File: config.mk
export PLATFORM = ihp-sg13g2
export DESIGN_NAME = seg7_frame_decoder
export DESIGN_NICKNAME = d
export VERILOG_FILES = /design/src/rtl/seg7_frame_decoder.sv
export SDC_FILE = /design/constraint.sdc
export NUM_CORES = 1
export LEC_CHECK = 0
export ABC_AREA = 1
export BUFFER_PORTS_ARGS = -buffer_cell sg13g2_buf_1
export CAP_MARGIN = 20
export CORE_MARGIN = 25
export CORE_UTILIZATION = 52
export CTS_CLUSTER_SIZE = 4
export DETAILED_ROUTE_END_ITERATION = 8
export PLACE_DENSITY = 0.78
export SLEW_MARGIN = 20
export SYNTH_ARGS = -nofsm -noshare
export SYNTH_HDL_FRONTEND = slang
export SYNTH_SLANG_ARGS = --single-unit
File: constraint.sdc
create_clock -name clk -period 1.2 [get_ports clk]
set_input_delay 0.3 -clock clk [delete_from_list [all_inputs] [get_ports clk]]
set_output_delay 0.3 -clock clk [all_outputs]
set_load 0.1 [all_outputs]
File: src/rtl/seg7_frame_decoder.sv
// seg7_frame_decoder: watches a multiplexed seven-segment bus and recovers
// the displayed hex frame. Each digit must hold steady before it is decoded.
// Once every digit has been captured, the frame is published with a
// one-cycle frame_valid pulse.
module seg7_frame_decoder #(
    parameter int NUM_DIGITS    = 4,
    parameter int STABLE_CYCLES = 16
) (
    input  logic                    clk,
    input  logic                    rst_n,
    input  logic [7:0]              seg,
    input  logic [NUM_DIGITS-1:0]   an,
    output logic [4*NUM_DIGITS-1:0] value,
    output logic [NUM_DIGITS-1:0]   dp_out,
    output logic [NUM_DIGITS-1:0]   digit_err,
    output logic                    frame_err,
    output logic                    frame_valid
);

    localparam int CW = $clog2(STABLE_CYCLES) + 1;
    localparam logic [CW-1:0] CNT_MAX = CW'(STABLE_CYCLES - 1);

    typedef enum logic {
        WAIT_STABLE,
        HELD
    } state_t;

    state_t state, state_nxt;

    logic [7:0]              s_seg, p_seg;
    logic [NUM_DIGITS-1:0]   s_an, p_an;
    logic [CW-1:0]           cnt, cnt_nxt;
    logic                    an_onehot;
    logic                    cnt_clr;
    logic                    accept;
    logic [4:0]              dec;
    logic [NUM_DIGITS-1:0]   seen, seen_nxt;
    logic                    frame_done;
    logic [4*NUM_DIGITS-1:0] cap_val;
    logic [NUM_DIGITS-1:0]   cap_dp;
    logic [NUM_DIGITS-1:0]   cap_err;

    // Returns {err, nibble}. An unknown pattern decodes to nibble 0 with err set.
    function automatic logic [4:0] decode(input logic [6:0] p);
        logic [4:0] r;
        case (p)
            7'h3F:   r = 5'h00;
            7'h06:   r = 5'h01;
            7'h5B:   r = 5'h02;
            7'h4F:   r = 5'h03;
            7'h66:   r = 5'h04;
            7'h6D:   r = 5'h05;
            7'h7D:   r = 5'h06;
            7'h07:   r = 5'h07;
            7'h7F:   r = 5'h08;
            7'h6F:   r = 5'h09;
            7'h77:   r = 5'h0A;
            7'h7C:   r = 5'h0B;
            7'h39:   r = 5'h0C;
            7'h5E:   r = 5'h0D;
            7'h79:   r = 5'h0E;
            7'h71:   r = 5'h0F;
            default: r = 5'h10;
        endcase
        return r;
    endfunction

    // Input sample stage, previous-sample copy for change detection, and stability counter
    always_ff @(posedge clk) begin
        if (!rst_n) begin
            s_seg <= '0;
            s_an  <= '0;
            p_seg <= '0;
            p_an  <= '0;
            cnt   <= '0;
        end else begin
            s_seg <= seg;
            s_an  <= an;
            p_seg <= s_seg;
            p_an  <= s_an;
            cnt   <= cnt_nxt;
        end
    end

    // Stability counter next value: clear on change or a non-one-hot select, else saturate
    always_comb begin
        an_onehot = (s_an != '0) && ((s_an & (s_an - NUM_DIGITS'(1))) == '0);
        cnt_clr   = !an_onehot || ({s_seg, s_an} != {p_seg, p_an});
        cnt_nxt   = cnt;
        if (cnt_clr) begin
            cnt_nxt = '0;
        end else if (cnt != CNT_MAX) begin
            cnt_nxt = cnt + CW'(1);
        end
    end

    // FSM state register
    always_ff @(posedge clk) begin
        if (!rst_n) begin
            state <= WAIT_STABLE;
        end else begin
            state <= state_nxt;
        end
    end

    // FSM next state and accept strobe. The accept fires on the edge at which
    // the counter becomes CNT_MAX, so a digit steady from edge n is captured at edge n+STABLE_CYCLES.
    always_comb begin
        state_nxt = state;
        accept    = 1'b0;
        case (state)
            WAIT_STABLE: begin
                if (!cnt_clr && cnt_nxt == CNT_MAX) begin
                    accept    = 1'b1;
                    state_nxt = HELD;
                end
            end
            HELD: begin
                if (cnt_clr) begin
                    state_nxt = WAIT_STABLE;
                end
            end
            default: state_nxt = WAIT_STABLE;
        endcase
    end

    // Decode the current pattern. Compute the seen mask so that an accept
    // landing on the frame-publish edge counts toward the next frame.
    always_comb begin
        dec        = decode(s_seg[6:0]);
        frame_done = &seen;
        seen_nxt   = frame_done ? '0 : seen;
        if (accept) begin
            seen_nxt = seen_nxt | s_an;
        end
    end

    // Per-digit capture slots and frame publication
    always_ff @(posedge clk) begin
        if (!rst_n) begin
            seen        <= '0;
            cap_val     <= '0;
            cap_dp      <= '0;
            cap_err     <= '0;
            value       <= '0;
            dp_out      <= '0;
            digit_err   <= '0;
            frame_err   <= 1'b0;
            frame_valid <= 1'b0;
        end else begin
            seen        <= seen_nxt;
            frame_valid <= frame_done;
            for (int unsigned i = 0; i < NUM_DIGITS; i++) begin
                if (accept && s_an[i]) begin
                    cap_val[4*i +: 4] <= dec[3:0];
                    cap_dp[i]         <= s_seg[7];
                    cap_err[i]        <= dec[4];
                end
            end
            if (frame_done) begin
                value     <= cap_val;
                dp_out    <= cap_dp;
                digit_err <= cap_err;
                frame_err <= |cap_err;
            end
        end
    end

endmodule

# Word level (Yosys, flattened, before mapping)
# Cells that the tools add are included.
[classes] n_addsub=2 eq_ne=19 mux=9 bitwise_logic=3 n_reduce_logical=13
[op_table] cell="7-bit equality test, second input constant" n=12
[op_table] cell="5-bit case mux with 16 select lines" n=1
[op_table] cell="7-bit by 3-bit equality test with 1-bit output, second input constant" n=2
[op_table] cell="7-bit by 6-bit equality test with 1-bit output, second input constant" n=2
[op_table] cell="12-bit inequality test" n=1
[op_table] cell="5-bit two-way mux" n=2
[op_table] cell="4-bit two-way mux" n=2
[op_table] cell="1-bit logical AND" n=6
[op_table] cell="5-bit by 1-bit adder with 5-bit output, second input constant" n=1
[op_table] cell="5-bit by 4-bit equality test with 1-bit output, second input constant" n=1
[op_table] cell="5-bit by 4-bit inequality test with 1-bit output, second input constant" n=1
[op_table] cell="4-bit bitwise AND" n=1
[op_table] cell="4-bit zero test" n=1
[op_table] cell="4-bit bitwise OR" n=1
[op_table] cell="4-bit AND reduction" n=1
[op_table] cell="4-bit nonzero test" n=1
[op_table] cell="4-bit OR reduction" n=1
[op_table] cell="4-bit by 1-bit subtractor with 4-bit output, second input constant" n=1
[op_table] cell="1-bit two-way mux" n=3
[op_table] cell="1-bit zero test" n=2
[op_table] cell="1-bit case mux with 2 select lines" n=1
[op_table] cell="1-bit logical OR" n=1
[op_table] cell="1-bit inverter" n=1
[word_totals] register_bits=84 input_bits=14 output_inout_bits=26 elab_cells=70

# Longest topological paths before layout
# Gate-level depths: netlist of run 1.
[depth] ltp_word=12 ltp_mapped=14 mapped_depth_nobuf=12

# Worst setup path after synthesis of run 1
# OpenSTA, ideal clock, no wires.
[synth_path] kind="flip-flop to flip-flop" from="reg s_an[1]" to="reg cap_err[1]" t_arrival_ps=1078 slack_ps=2 path_stages_with_launch=11 path_buffers=2 synth_period_minus_slack_ps=1198 cell_sequence="dfrbpq_1 > buf_16 > nor2_2 > nand2_1 > nand2_1 > nand3_1 > nor3_2 > nand4_1 > buf_4 > nand2b_2 > nor2b_2"
[synth_via] elab_chain_cells=12
[synth_lines] element="start, declared" line="31" rtl="logic [NUM_DIGITS-1:0] s_an, p_an;"
[synth_lines] element="start signal, assigned" line="78" rtl="s_an <= an;"
[synth_lines] element="4-bit by 1-bit subtractor with 4-bit output" line="87" rtl="an_onehot = (s_an != '0) && ((s_an & (s_an - NUM_DIGITS'(1))) == '0);"
[synth_lines] element="4-bit bitwise AND" line="87"
[synth_lines] element="4-bit zero test" line="87"
[synth_lines] element="1-bit logical AND" line="87"
[synth_lines] element="1-bit zero test" line="88" rtl="cnt_clr = !an_onehot || ({s_seg, s_an} != {p_seg, p_an});"
[synth_lines] element="1-bit logical OR" line="88"
[synth_lines] element="5-bit two-way mux" line="90" rtl="if (cnt_clr) begin"
[synth_lines] element="5-bit by 4-bit equality test with 1-bit output" line="113" rtl="if (!cnt_clr && cnt_nxt == CNT_MAX) begin"
[synth_lines] element="1-bit logical AND" line="113"
[synth_lines] element="1-bit two-way mux" line="113"
[synth_lines] element="1-bit two-way mux" line="111" rtl="case (state)"
[synth_lines] element="1-bit logical AND (*)" line="154" rtl="if (accept && s_an[i]) begin"
[synth_lines] element="end signal, assigned by index" line="157" rtl="cap_err[i] <= dec[4];"
[synth_lines] element="end, declared" line="41" rtl="logic [NUM_DIGITS-1:0] cap_err;"
# Every way passes the cells marked *; elsewhere a longest branch is shown, timed or not.
# A chain may end at the register's enable or synchronous reset.

# Worst setup path in the final report of run 1
[layout_path] from="reg cnt[0]" to="reg cap_val[7]"
[layout_via] elab_chain_cells=8
[layout_lines] element="start, declared" line="32" rtl="logic [CW-1:0] cnt, cnt_nxt;"
[layout_lines] element="start signal, assigned" line="81" rtl="cnt <= cnt_nxt;"
[layout_lines] element="5-bit by 1-bit adder with 5-bit output / 5-bit by 4-bit inequality test with 1-bit output (equally long branches)" line="93, 92"
[layout_lines] element="5-bit two-way mux (*)" line="92" rtl="end else if (cnt != CNT_MAX) begin"
[layout_lines] element="5-bit two-way mux (*)" line="90"
[layout_lines] element="5-bit by 4-bit equality test with 1-bit output (*)" line="113"
[layout_lines] element="1-bit logical AND (*)" line="113"
[layout_lines] element="1-bit two-way mux (*)" line="113"
[layout_lines] element="1-bit two-way mux (*)" line="111"
[layout_lines] element="1-bit logical AND (*)" line="154"
[layout_lines] element="end signal, assigned by index" line="155" rtl="cap_val[4*i +: 4] <= dec[3:0];"
[layout_lines] element="end, declared" line="39" rtl="logic [4*NUM_DIGITS-1:0] cap_val;"
# Marks and branches as above.

==> impl_metrics.csv, run 1 <==
group,metric,value,unit
placement,numPlacedInstances,664,
grt,grt.busiest_layer,"Metal2",
synthesis,netlist_instances,497,
worst_setup_path,path_max_fanout,8,
clock_network,clkLatencyLatePin,330,ps
pwr,leakage,380,nW
synthesis,synth_seq_cells,84,
timing,max_slew_margin,91.1,%
cells_and_area,postLayoutCellArea,0.00964,mm2
grt,metal2_usage,17.0,%
routing,first_iter_violations,247,
synthesis,yosysWarnings,1,
timing,hold_violations,0,
placement,port_buffers,39,
clock_network,htreeDepth,4,
status,violations,"max-fanout violations, negative setup slack",
worst_setup_path,arrival,1580,ps
timing,fin_crit_sh,114,%
routing,viasPerCell,5.07,
worst_setup_path,critPathLaunchType,"register",
grt,grt_util_all_layers,6.19,%
placement,dp_hpwl,10.3,mm
cells_and_area,diodes,0,
grt,grt_pass1_wl,22.0,mm
synthesis,synth.distinct_cells,27,
clock_network,cts_made_buffers,17,
status,outcome,"finished, violations left",
routing,routed-via-count,3557,
cells_and_area,nNetsFinal,705,
cells_and_area,final_cell_mix,"tiehi (84), nand2_1 (78), inv_1 (77)",
grt,grt_pass1_vias,3547,
routing,wl_per_cell,19.0,um
cells_and_area,final_common_cell,"tiehi",
pwr,ir_worst_vdd,0.0145,V
timing,tightest_slew,224,ps
timing,fin_crit,1370,ps
grt,grt_max_degree,17,
timing,maxSlewViolCount,0,
synthesis,yosys.area.top_type_share,52.4,%
floorplanning,dieArea,0.0299,mm2
floorplanning,die_width,173,um
floorplanning,ios,40,
run,max_cap_viol_count,0,
floorplanning,die_y,173,um
floorplanning,core,0.0148,mm2
clock_network,clk_pin_slew,40,ps
floorplanning,start_util,53.0,%
timing,skew,4.90,ps
clock_network,ctsRootBufferMaster,"buf_4",
timing,fmax,0.730,GHz
cells_and_area,drive_above_1_share,23.3,%
floorplanning,tap_cells,0,
timing,fanout_violations,1,
placement,place_area,0.00901,mm2
cells_and_area,syn_to_final_growth,22.8,%
worst_setup_path,crit_required,1410,ps
clock_network,clock_path_buffers,2,
routing,drcViolationCount,0,
synthesis,mappedNetlistArea,0.00785,mm2
routing,wl_metal2,7.69,mm
pwr,powerDensity,606,mW/mm2
grt,overflow,0,
routing,finalWirelength,13.3,mm
clock_network,cts_tree,"built",
worst_setup_path,critPathKind,"reg -> reg",
floorplanning,rows,32,
clock_network,cts_sinks,84,
timing,fin_ws,-170,ps
cells_and_area,fin_cells,701,
timing,grt_setup_unrepaired,"yes",
min_path,hp-class,"in -> reg",
grt,antenna_found_initial,0,
routing,ant_nets,0,
routing,drt_pass1_iterations,4,
placement,routabilityCongestion,0.471,
synthesis,synth_area_leaders,"dfrbpq_1 (52%), nand2_1 (7.7%), inv_1 (4.6%), nor2_1 (3.9%), nor2b_2 (3.7%)",
synthesis,seq_area_frac_synth,52.4,%
grt,grt_use_metal4,0.220,%
synthesis,syn_avg_cell_area,15.8,um2
timing,setup_viol,29,
routing,wl_metal3,5.08,mm
synthesis,yosys.area.top_type,"dfrbpq_1",
synthesis,synth_top_flop_cell,"dfrbpq_1",
worst_setup_path,crit_path_end_kind,"register",
grt,metal3_usage,8.48,%
routing,wl_metal4,544,um
[timing repair]
action	in CTS	in global routing
endpoints found under the setup margin	34	34
gates resized for setup	18	16
gates cloned	0	0
setup buffers	6	3
hold buffers	0	0
pin swaps	12	4
[synthesized netlist by cell type, types with 13 or more instances]
cell type  number
o21ai_1        28
nor2_1         42
buf_1          14
inv_1          66
dfrbpq_1       84
nand3_1        17
nand4_1        25
nor2b_2        23
nand2_1        83
a21oi_1        31
nor2_2         13
nand2_2        23
[through the flow]
step | TNS [ps] | util, % | setup slack [ps] | hold slack (ps) | total power [W]
after floorplan | 0 | - | 2.02 | 267 | 0.00404
after global placement | -1470 | 60.8 | -70.9 | 279 | 0.00408
after detailed placement | -4890 | 60.8 | -198 | 278 | 0.00409
after CTS | -3250 | 64.5 | -150 | 89.5 | 0.00587
after global routing | -7850 | 65.1 | -303 | 81.4 | 0.00602
final | -4090 | 65.1 | -170 | 105 | 0.00584
[cell type report]
cell class / count / area (um2)
fillers: 735 / 5170
flip-flops and latches: 84 / 4140
multi-input cells: 316 / 3020
repair buffers: 119 / 1030
tie cells: 84 / 610
clock buffers: 17 / 392
inverters: 69 / 390
clock inverters: 12 / 65.3
[where the power goes]
part / total [W] / internal (W) / switching (W)
logic: 0.000225 / 0.0000760 / 0.000149
clock network: 0.00177 / 0.00103 / 0.000734
registers: 0.00384 / 0.00383 / 0.0000164
[cells by family (layout without fill, tap and decap cells)]
group           count (synthesis)  in the layout  share of synthesized area [%]
other cells                     1             84                         0.0925
xor+xnor                        8              8                           1.48
buf+inv                        96            217                           9.96
flops                          84             84                           52.4
compound gates                 60             60                           7.00
simple gates                  248            248                           29.0
[final timing paths]
kind / startpoint / to / slack, ps / cells past startpoint
worst max register to register: cnt[0] / cap_val[7] / -170 / 11
worst min-delay path: seg[4] / s_seg[4] / 100 / 3
worst max-delay path: cnt[0] / cap_val[7] / -170 / 11
worst min register to register: value[14] / value[14] / 290 / 2
[worst max-delay path: stages (launching register included)]
cell and delay (ps):
dfrbpq_2 190, nand2_2 60, nor2b_2 80, nand3_1 110, buf_2 110, nand2_2 40, nand3_1 110, nor2b_2 110
nand4_1 130, buf_4 150, nand2b_2 40, nor2b_2 100
[state kept, by name, summed over array words and instances (netlist names)]
signal and count:
cap_val 16, value 16, p_seg 8, s_seg 8
cnt 5, cap_dp 4, cap_err 4, digit_err 4
dp_out 4, p_an 4, s_an 4, seen 4
frame_err 1, frame_valid 1, state 1
[routing by layer]
layer   vias up  part of all wire [%]
Metal1     1946                     -
Metal2     1521                    58
Metal3       90                    38
Metal4        0                   4.1
Metal5        -                     0
No activity file was read; power rests on OpenSTA's default activity.
==> inputs of run 2 (changes only) <==
CTS_BUF_LIST = sg13g2_buf_8 sg13g2_buf_16   (was unset)
==> run 2 against run 1 <==
Net effect:
- the run still ends with max-fanout violations, negative setup slack unresolved
- wire length increased by 5.5%
- clock skew increased by 6.7 ps
- sequential share of layout area fell by 2.2 points
- combinational power is essentially flat
- sequential cell count unchanged
- maximum frequency fell by 4.8%
- count of clock-buffer cells in the layout unchanged
- register-to-register slack got worse by 70 ps
- non-clock buffer count up 17
- cell count up 2.4%
- clock power up 65%
- largest cell class unchanged
==> impl_metrics.csv, run 2 (same netlist as run 1, synthesis figures left out) <==
group,metric,value,unit
worst_setup_path,critPathKind,"reg -> reg",
clock_network,clock_path_buffers,2,
timing,fin_ws,-240,ps
grt,grt_pass1_wl,22.2,mm
cells_and_area,nFillCells,693,
timing,hold_ws,140,ps
grt,grt_util_all_layers,6.33,%
floorplanning,ios,40,
floorplanning,die_width,173,um
clock_network,cts_tree,"built",
floorplanning,dieArea,0.0299,mm2
worst_setup_path,r2r_cells,12,
routing,wl_per_cell,19.6,um
timing,fmax,0.695,GHz
timing,skew,11.6,ps
routing,first_iter_violations,303,
clock_network,holdBufCountCts,0,
timing,fin_crit_sh,120,%
timing,hold_violations,0,
timing,finalSetupTns,-4870,ps
timing,max_slew_margin,91.1,%
floorplanning,start_util,53.0,%
cells_and_area,diodes,0,
floorplanning,core,0.0148,mm2
timing,fanout_violations,1,
routing,drcViolationCount,0,
clock_network,htreeDepth,4,
pwr,powerDensity,690,mW/mm2
routing,wl_metal4,762,um
routing,viasPerCell,5.04,
min_path,worst_hold_path.num_cells,3,
routing,drt_pass1_iterations,4,
placement,routabilityCongestion,0.471,
routing,routed-via-count,3622,
grt,grt_max_degree,17,
clock_network,ctsRootBufferMaster,"buf_8",
cells_and_area,final_cell_mix,"buf_1 (88), tiehi (84), nand2_1 (79)",
grt,grt_pass1_vias,3548,
cells_and_area,syn_to_final_growth,29.2,%
clock_network,clk_pin_slew,30,ps
timing,fin_crit,1440,ps
placement,port_buffers,39,
run,max_cap_viol_count,0,
cells_and_area,nNetsFinal,722,
cells_and_area,reg_top3,"cap_val x16, value x16",
clock_network,clkLatencyLatePin,300,ps
routing,wl_metal3,5.21,mm
grt,antenna_found_initial,0,
cells_and_area,final_common_cell,"buf_1",
routing,wl_metal2,8.08,mm
worst_setup_path,crit_required,1380,ps
routing,ant_nets,0,
worst_setup_path,arrival,1620,ps
grt,overflow,0,
floorplanning,rows,32,
cells_and_area,drive_above_1_share,22.7,%
timing,tightest_slew,222,ps
pwr,leakage,362,nW
min_path,hp-class,"in -> reg",
status,outcome,"finished, violations left",
clock_network,cts_sinks,84,
timing,setup_viol,32,
status,violations,"max-fanout violations, negative setup slack",
floorplanning,die_y,173,um
worst_setup_path,crit_path_end_kind,"register",
timing,maxSlewViolCount,0,
worst_setup_path,critPathLaunchType,"register",
placement,dp_hpwl,10.3,mm
floorplanning,tap_cells,0,
timing,grt_setup_unrepaired,"yes",
pwr,ir_worst_vdd,0.0174,V
worst_setup_path,path_max_fanout,7,
clock_network,cts_made_buffers,17,
routing,finalWirelength,14.1,mm
## run 2: changes by cell type in the layout (fill, tap and decap cells not counted), moves of 3 or more
cell      before  now
dfrbpq_1      73   76
dfrbpq_2      11    8
buf_1         76   88
buf_2         31   34
buf_8         18    5
buf_16         0   16
## run 2: where the power goes
| part | total, W | switching, W | internal, W |
|---|---|---|---|
| combinational | 0.000225 | 0.000149 | 0.0000762 |
| clock | 0.00292 | 0.000900 | 0.00202 |
| sequential | 0.00385 | 0.0000161 | 0.00383 |
| total | 0.00700 | 0.00107 | 0.00593 |
## run 2: per-stage QoR
step,std cells,utilization [%],total power (W),area [um2],setup slack [ps]
finish,718,68.5,0.00700,10100,-240
floorplan,580,-,0.00404,8450,2.02
CTS,698,66.9,0.00705,9910,-141
detailed placement,664,60.8,0.00409,9010,-198
global placement,664,60.8,0.00408,9010,-70.9
global route,718,68.5,0.00721,10100,-349
## run 2: final timing paths
check	start	endpoint	slack (ps)
worst max-delay path	cnt[0]	cap_err[3]	-240
worst min-delay path	seg[4]	s_seg[4]	140
worst max register to register	cnt[0]	cap_err[3]	-240
worst min register to register	value[14]	value[14]	290
## run 2: routing by layer
metal / vias up / part of all wire, % / GRT usage [%]
Metal5: - / 0 / 0
Metal4: 0 / 5.4 / 0.132
Metal3: 103 / 37 / 8.67
Metal2: 1543 / 57 / 17.5
Metal1: 1976 / - / -
## run 2: cell type report
| type | count | area, um2 | share of cell area [%] |
|---|---|---|---|
| Sequential cell | 84 | 4130 | 40.7 |
| Clock inverter | 12 | 65.3 | 0.644 |
| Tie cell | 84 | 610 | 6.01 |
| Timing Repair Buffer | 136 | 1190 | 11.7 |
| Clock buffer | 17 | 749 | 7.39 |
| Inverter | 69 | 388 | 3.83 |
| Multi-Input combinational cell | 316 | 3010 | 29.7 |
## run 2: worst max-delay path, cell delays in order, from the launching register on
cell	delay, ps
dfrbpq_2	190
nand2_2	70
nor2b_2	80
nand3_1	110
buf_2	120
nand2_2	40
nand3_1	110
nor2b_2	110
nand4_1	140
buf_4	150
buf_4	90
nand2_2	30
nor2b_2	90
## run 2: repair_timing
item | in CTS | in global routing
pin swaps | 11 | 11
setup endpoints to repair | 34 | 34
resized for setup | 17 | 17
setup buffers | 6 | 20
==> inputs of run 3 (changes only) <==
CORE_UTILIZATION = 35   (was 52)
PLACE_DENSITY = 0.56   (was 0.78)
==> run 3 against run 2 <==
Net effect:
- the run still ends with max-fanout violations, negative setup slack unresolved
- combinational power hardly changed
- worst setup slack better by 8.8 ps
- sequential cell count stayed put
- count of clock-buffer cells in the layout stayed put
- via count is 0.75% lower
- design area is 2.0% higher
- hold slack better by 1.1 ps
- largest cell class unchanged
- largest power group unchanged
==> impl_metrics.csv, run 3 (same netlist as run 1, synthesis figures left out) <==
group,metric,value,unit
grt,grt_max_degree,17,
clock_network,cts_made_buffers,17,
floorplanning,tap_cells,0,
timing,skew,3.90,ps
pwr,ir_worst_vdd,0.00760,V
floorplanning,die_y,200,um
clock_network,cts_sinks,84,
min_path,hp-class,"in -> reg",
worst_setup_path,critPathKind,"reg -> reg",
status,outcome,"finished, violations left",
cells_and_area,reg_top3,"cap_val x16, value x16",
worst_setup_path,cpMostUsedCell,"nor2b_2",
routing,finalWirelength,13.6,mm
grt,overflow,0,
pwr,powerDensity,677,mW/mm2
timing,tightest_slew,221,ps
routing,drcViolationCount,0,
clock_network,clkLatencyLatePin,300,ps
pwr,swShare,15.3,%
worst_setup_path,crit_path_end_kind,"register",
worst_setup_path,reg2reg_slack,-230,ps
worst_setup_path,critPathLaunchType,"register",
timing,setup_viol,30,
worst_setup_path,crit_path_end,"cap_val[6]",
timing,hold_ws,141,ps
clock_network,holdBufCountCts,0,
clock_network,clk_pin_slew,30,ps
floorplanning,start_util,35.7,%
grt,antenna_found_initial,0,
timing,fin_ws,-231,ps
timing,grt_setup_unrepaired,"yes",
timing,fmax,0.699,GHz
cells_and_area,nNetsFinal,743,
grt,grt_pass1_wl,21.9,mm
floorplanning,dieArea,0.0399,mm2
pwr,p_clk_share,41.9,%
clock_network,cts_tree,"built",
floorplanning,die_width,200,um
pwr,power_frac_comb,3.2,%
routing,routed-via-count,3595,
cells_and_area,diodes,0,
worst_setup_path,r2r_cells,13,
timing,fanout_violations,1,
worst_setup_path,max_stage_delay,190,ps
floorplanning,rows,39,
floorplanning,ios,40,
grt,grt_pass1_vias,3648,
routing,drt_pass1_iterations,4,
placement,port_buffers,39,
routing,first_iter_violations,205,
timing,fin_crit_sh,119,%
placement,routabilityCongestion,0.496,
pwr,p_seq_share,54.9,%
timing,fin_crit,1430,ps
cells_and_area,syn_to_final_growth,31.9,%
worst_setup_path,crit_chain,"nand2_2, nor2b_2, buf_2, nor2_2, buf_1, a21oi_2, nand3_1, nor2b_2, nand4_1, buf_2, buf_8, nand2_2, nor2b_2",
routing,wl_per_cell,18.4,um
cells_and_area,final_cell_mix,"buf_1 (105), tiehi (84), dfrbpq_1 (79)",
clock_network,ctsRootBufferMaster,"buf_8",
worst_setup_path,path_max_fanout,5,
cells_and_area,nFillCells,1362,
worst_setup_path,arrival,1610,ps
timing,hold_violations,0,
clock_network,htreeDepth,4,
worst_setup_path,timing.rr.start,"cnt[1]",
pwr,p_int,0.00593,W
timing,maxSlewViolCount,0,
worst_setup_path,r2r_end,"cap_val[6]",
floorplanning,core,0.0220,mm2
routing,ant_nets,0,
worst_setup_path,crit_required,1380,ps
timing,max_slew_margin,91.2,%
worst_setup_path,crit_slowest_cell,"dfrbpq_1",
pwr,power.switching,0.00107,W
status,violations,"max-fanout violations, negative setup slack",
cells_and_area,postLayoutCellArea,0.0103,mm2
cells_and_area,drive_above_1_share,22.6,%
worst_setup_path,critPathLaunch,"cnt[1]",
grt,grt_util_all_layers,4.84,%
run,max_cap_viol_count,0,
cells_and_area,final_common_cell,"buf_1",
pwr,leakage,782,nW
routing,viasPerCell,4.86,
placement,dp_hpwl,10.2,mm
clock_network,clock_path_buffers,2,
placement,place_area,0.00915,mm2
==> run 3: cell count changes in the layout (fill, tap and decap cells not counted), sizes merged <==
cell and change:
buf +21
==> run 3: worst max-delay path, delay by kind of cell (launching register included) <==
kind	cells	cell delay, ps
DFF	1	190
AOI/OAI and AO/OA	1	70
buffers and inverters	4	410
and+or+nand+nor	8	620
==> run 3: cell type report <==
class / count / area [um2] / share of cell area [%]
multi-input combinational: 316 / 3020 / 29.2
clock inverter: 12 / 65.3 / 0.631
sequential: 84 / 4120 / 39.8
clock buffer: 17 / 749 / 7.24
tie: 84 / 610 / 5.89
inverter: 69 / 386 / 3.73
timing repair buffer: 157 / 1390 / 13.4
==> run 3: worst min-delay path by stage <==
stage,start,to,slack [ps],cells after the start
3_5_place_dp,digit_err[1],digit_err[1],280,2
6_report,seg[2],s_seg[2],140,3
5_1_grt,an[1],s_an[1],120,3
2_1_floorplan,s_seg[0],p_seg[0],270,2
3_3_place_gp,value[12],value[12],270,2
4_1_cts,seg[2],s_seg[2],120,3
==> run 3: metrics by stage <==
stage | instances | utilization, % | TNS [ps] | total power, W | setup slack [ps]
6_report | 739 | 47.0 | -5710 | 0.00700 | -231
5_1_grt | 739 | 47.0 | -9290 | 0.00722 | -341
4_1_cts | 736 | 46.6 | -3510 | 0.00706 | -157
3_5_place_dp | 688 | 41.6 | -6080 | 0.00409 | -250
3_3_place_gp | 686 | 41.5 | -5320 | 0.00408 | -261
2_1_floorplan | 580 | - | 0 | 0.00404 | 2.02
==> run 3: layer usage <==
| metal | global-route usage [%] | part of all wire (%) | routed length [um] | vias to the layer above |
|---|---|---|---|---|
| Metal1 | - | - | - | 2017 |
| Metal2 | 11.9 | 53 | 7210 | 1515 |
| Metal3 | 7.65 | 43 | 5870 | 63 |
| Metal4 | 0.270 | 3.5 | 479 | 0 |
| Metal5 | 0 | 0 | 0 | - |
==> run 3: power groups by stage <==
stage	logic, W	registers, W	clock network (W)
6_report	0.000224	0.00384	0.00294
5_1_grt	0.000259	0.00385	0.00311
4_1_cts	0.000220	0.00384	0.00300
2_1_floorplan	0.000161	0.00388	0
3_3_place_gp	0.000209	0.00387	0
3_5_place_dp	0.000214	0.00388	0
==> run 3: repair_timing <==
item,in CTS,in global routing
pin swaps,14,10
setup buffers,29,8
setup endpoints to repair,34,34
resized for setup,31,13
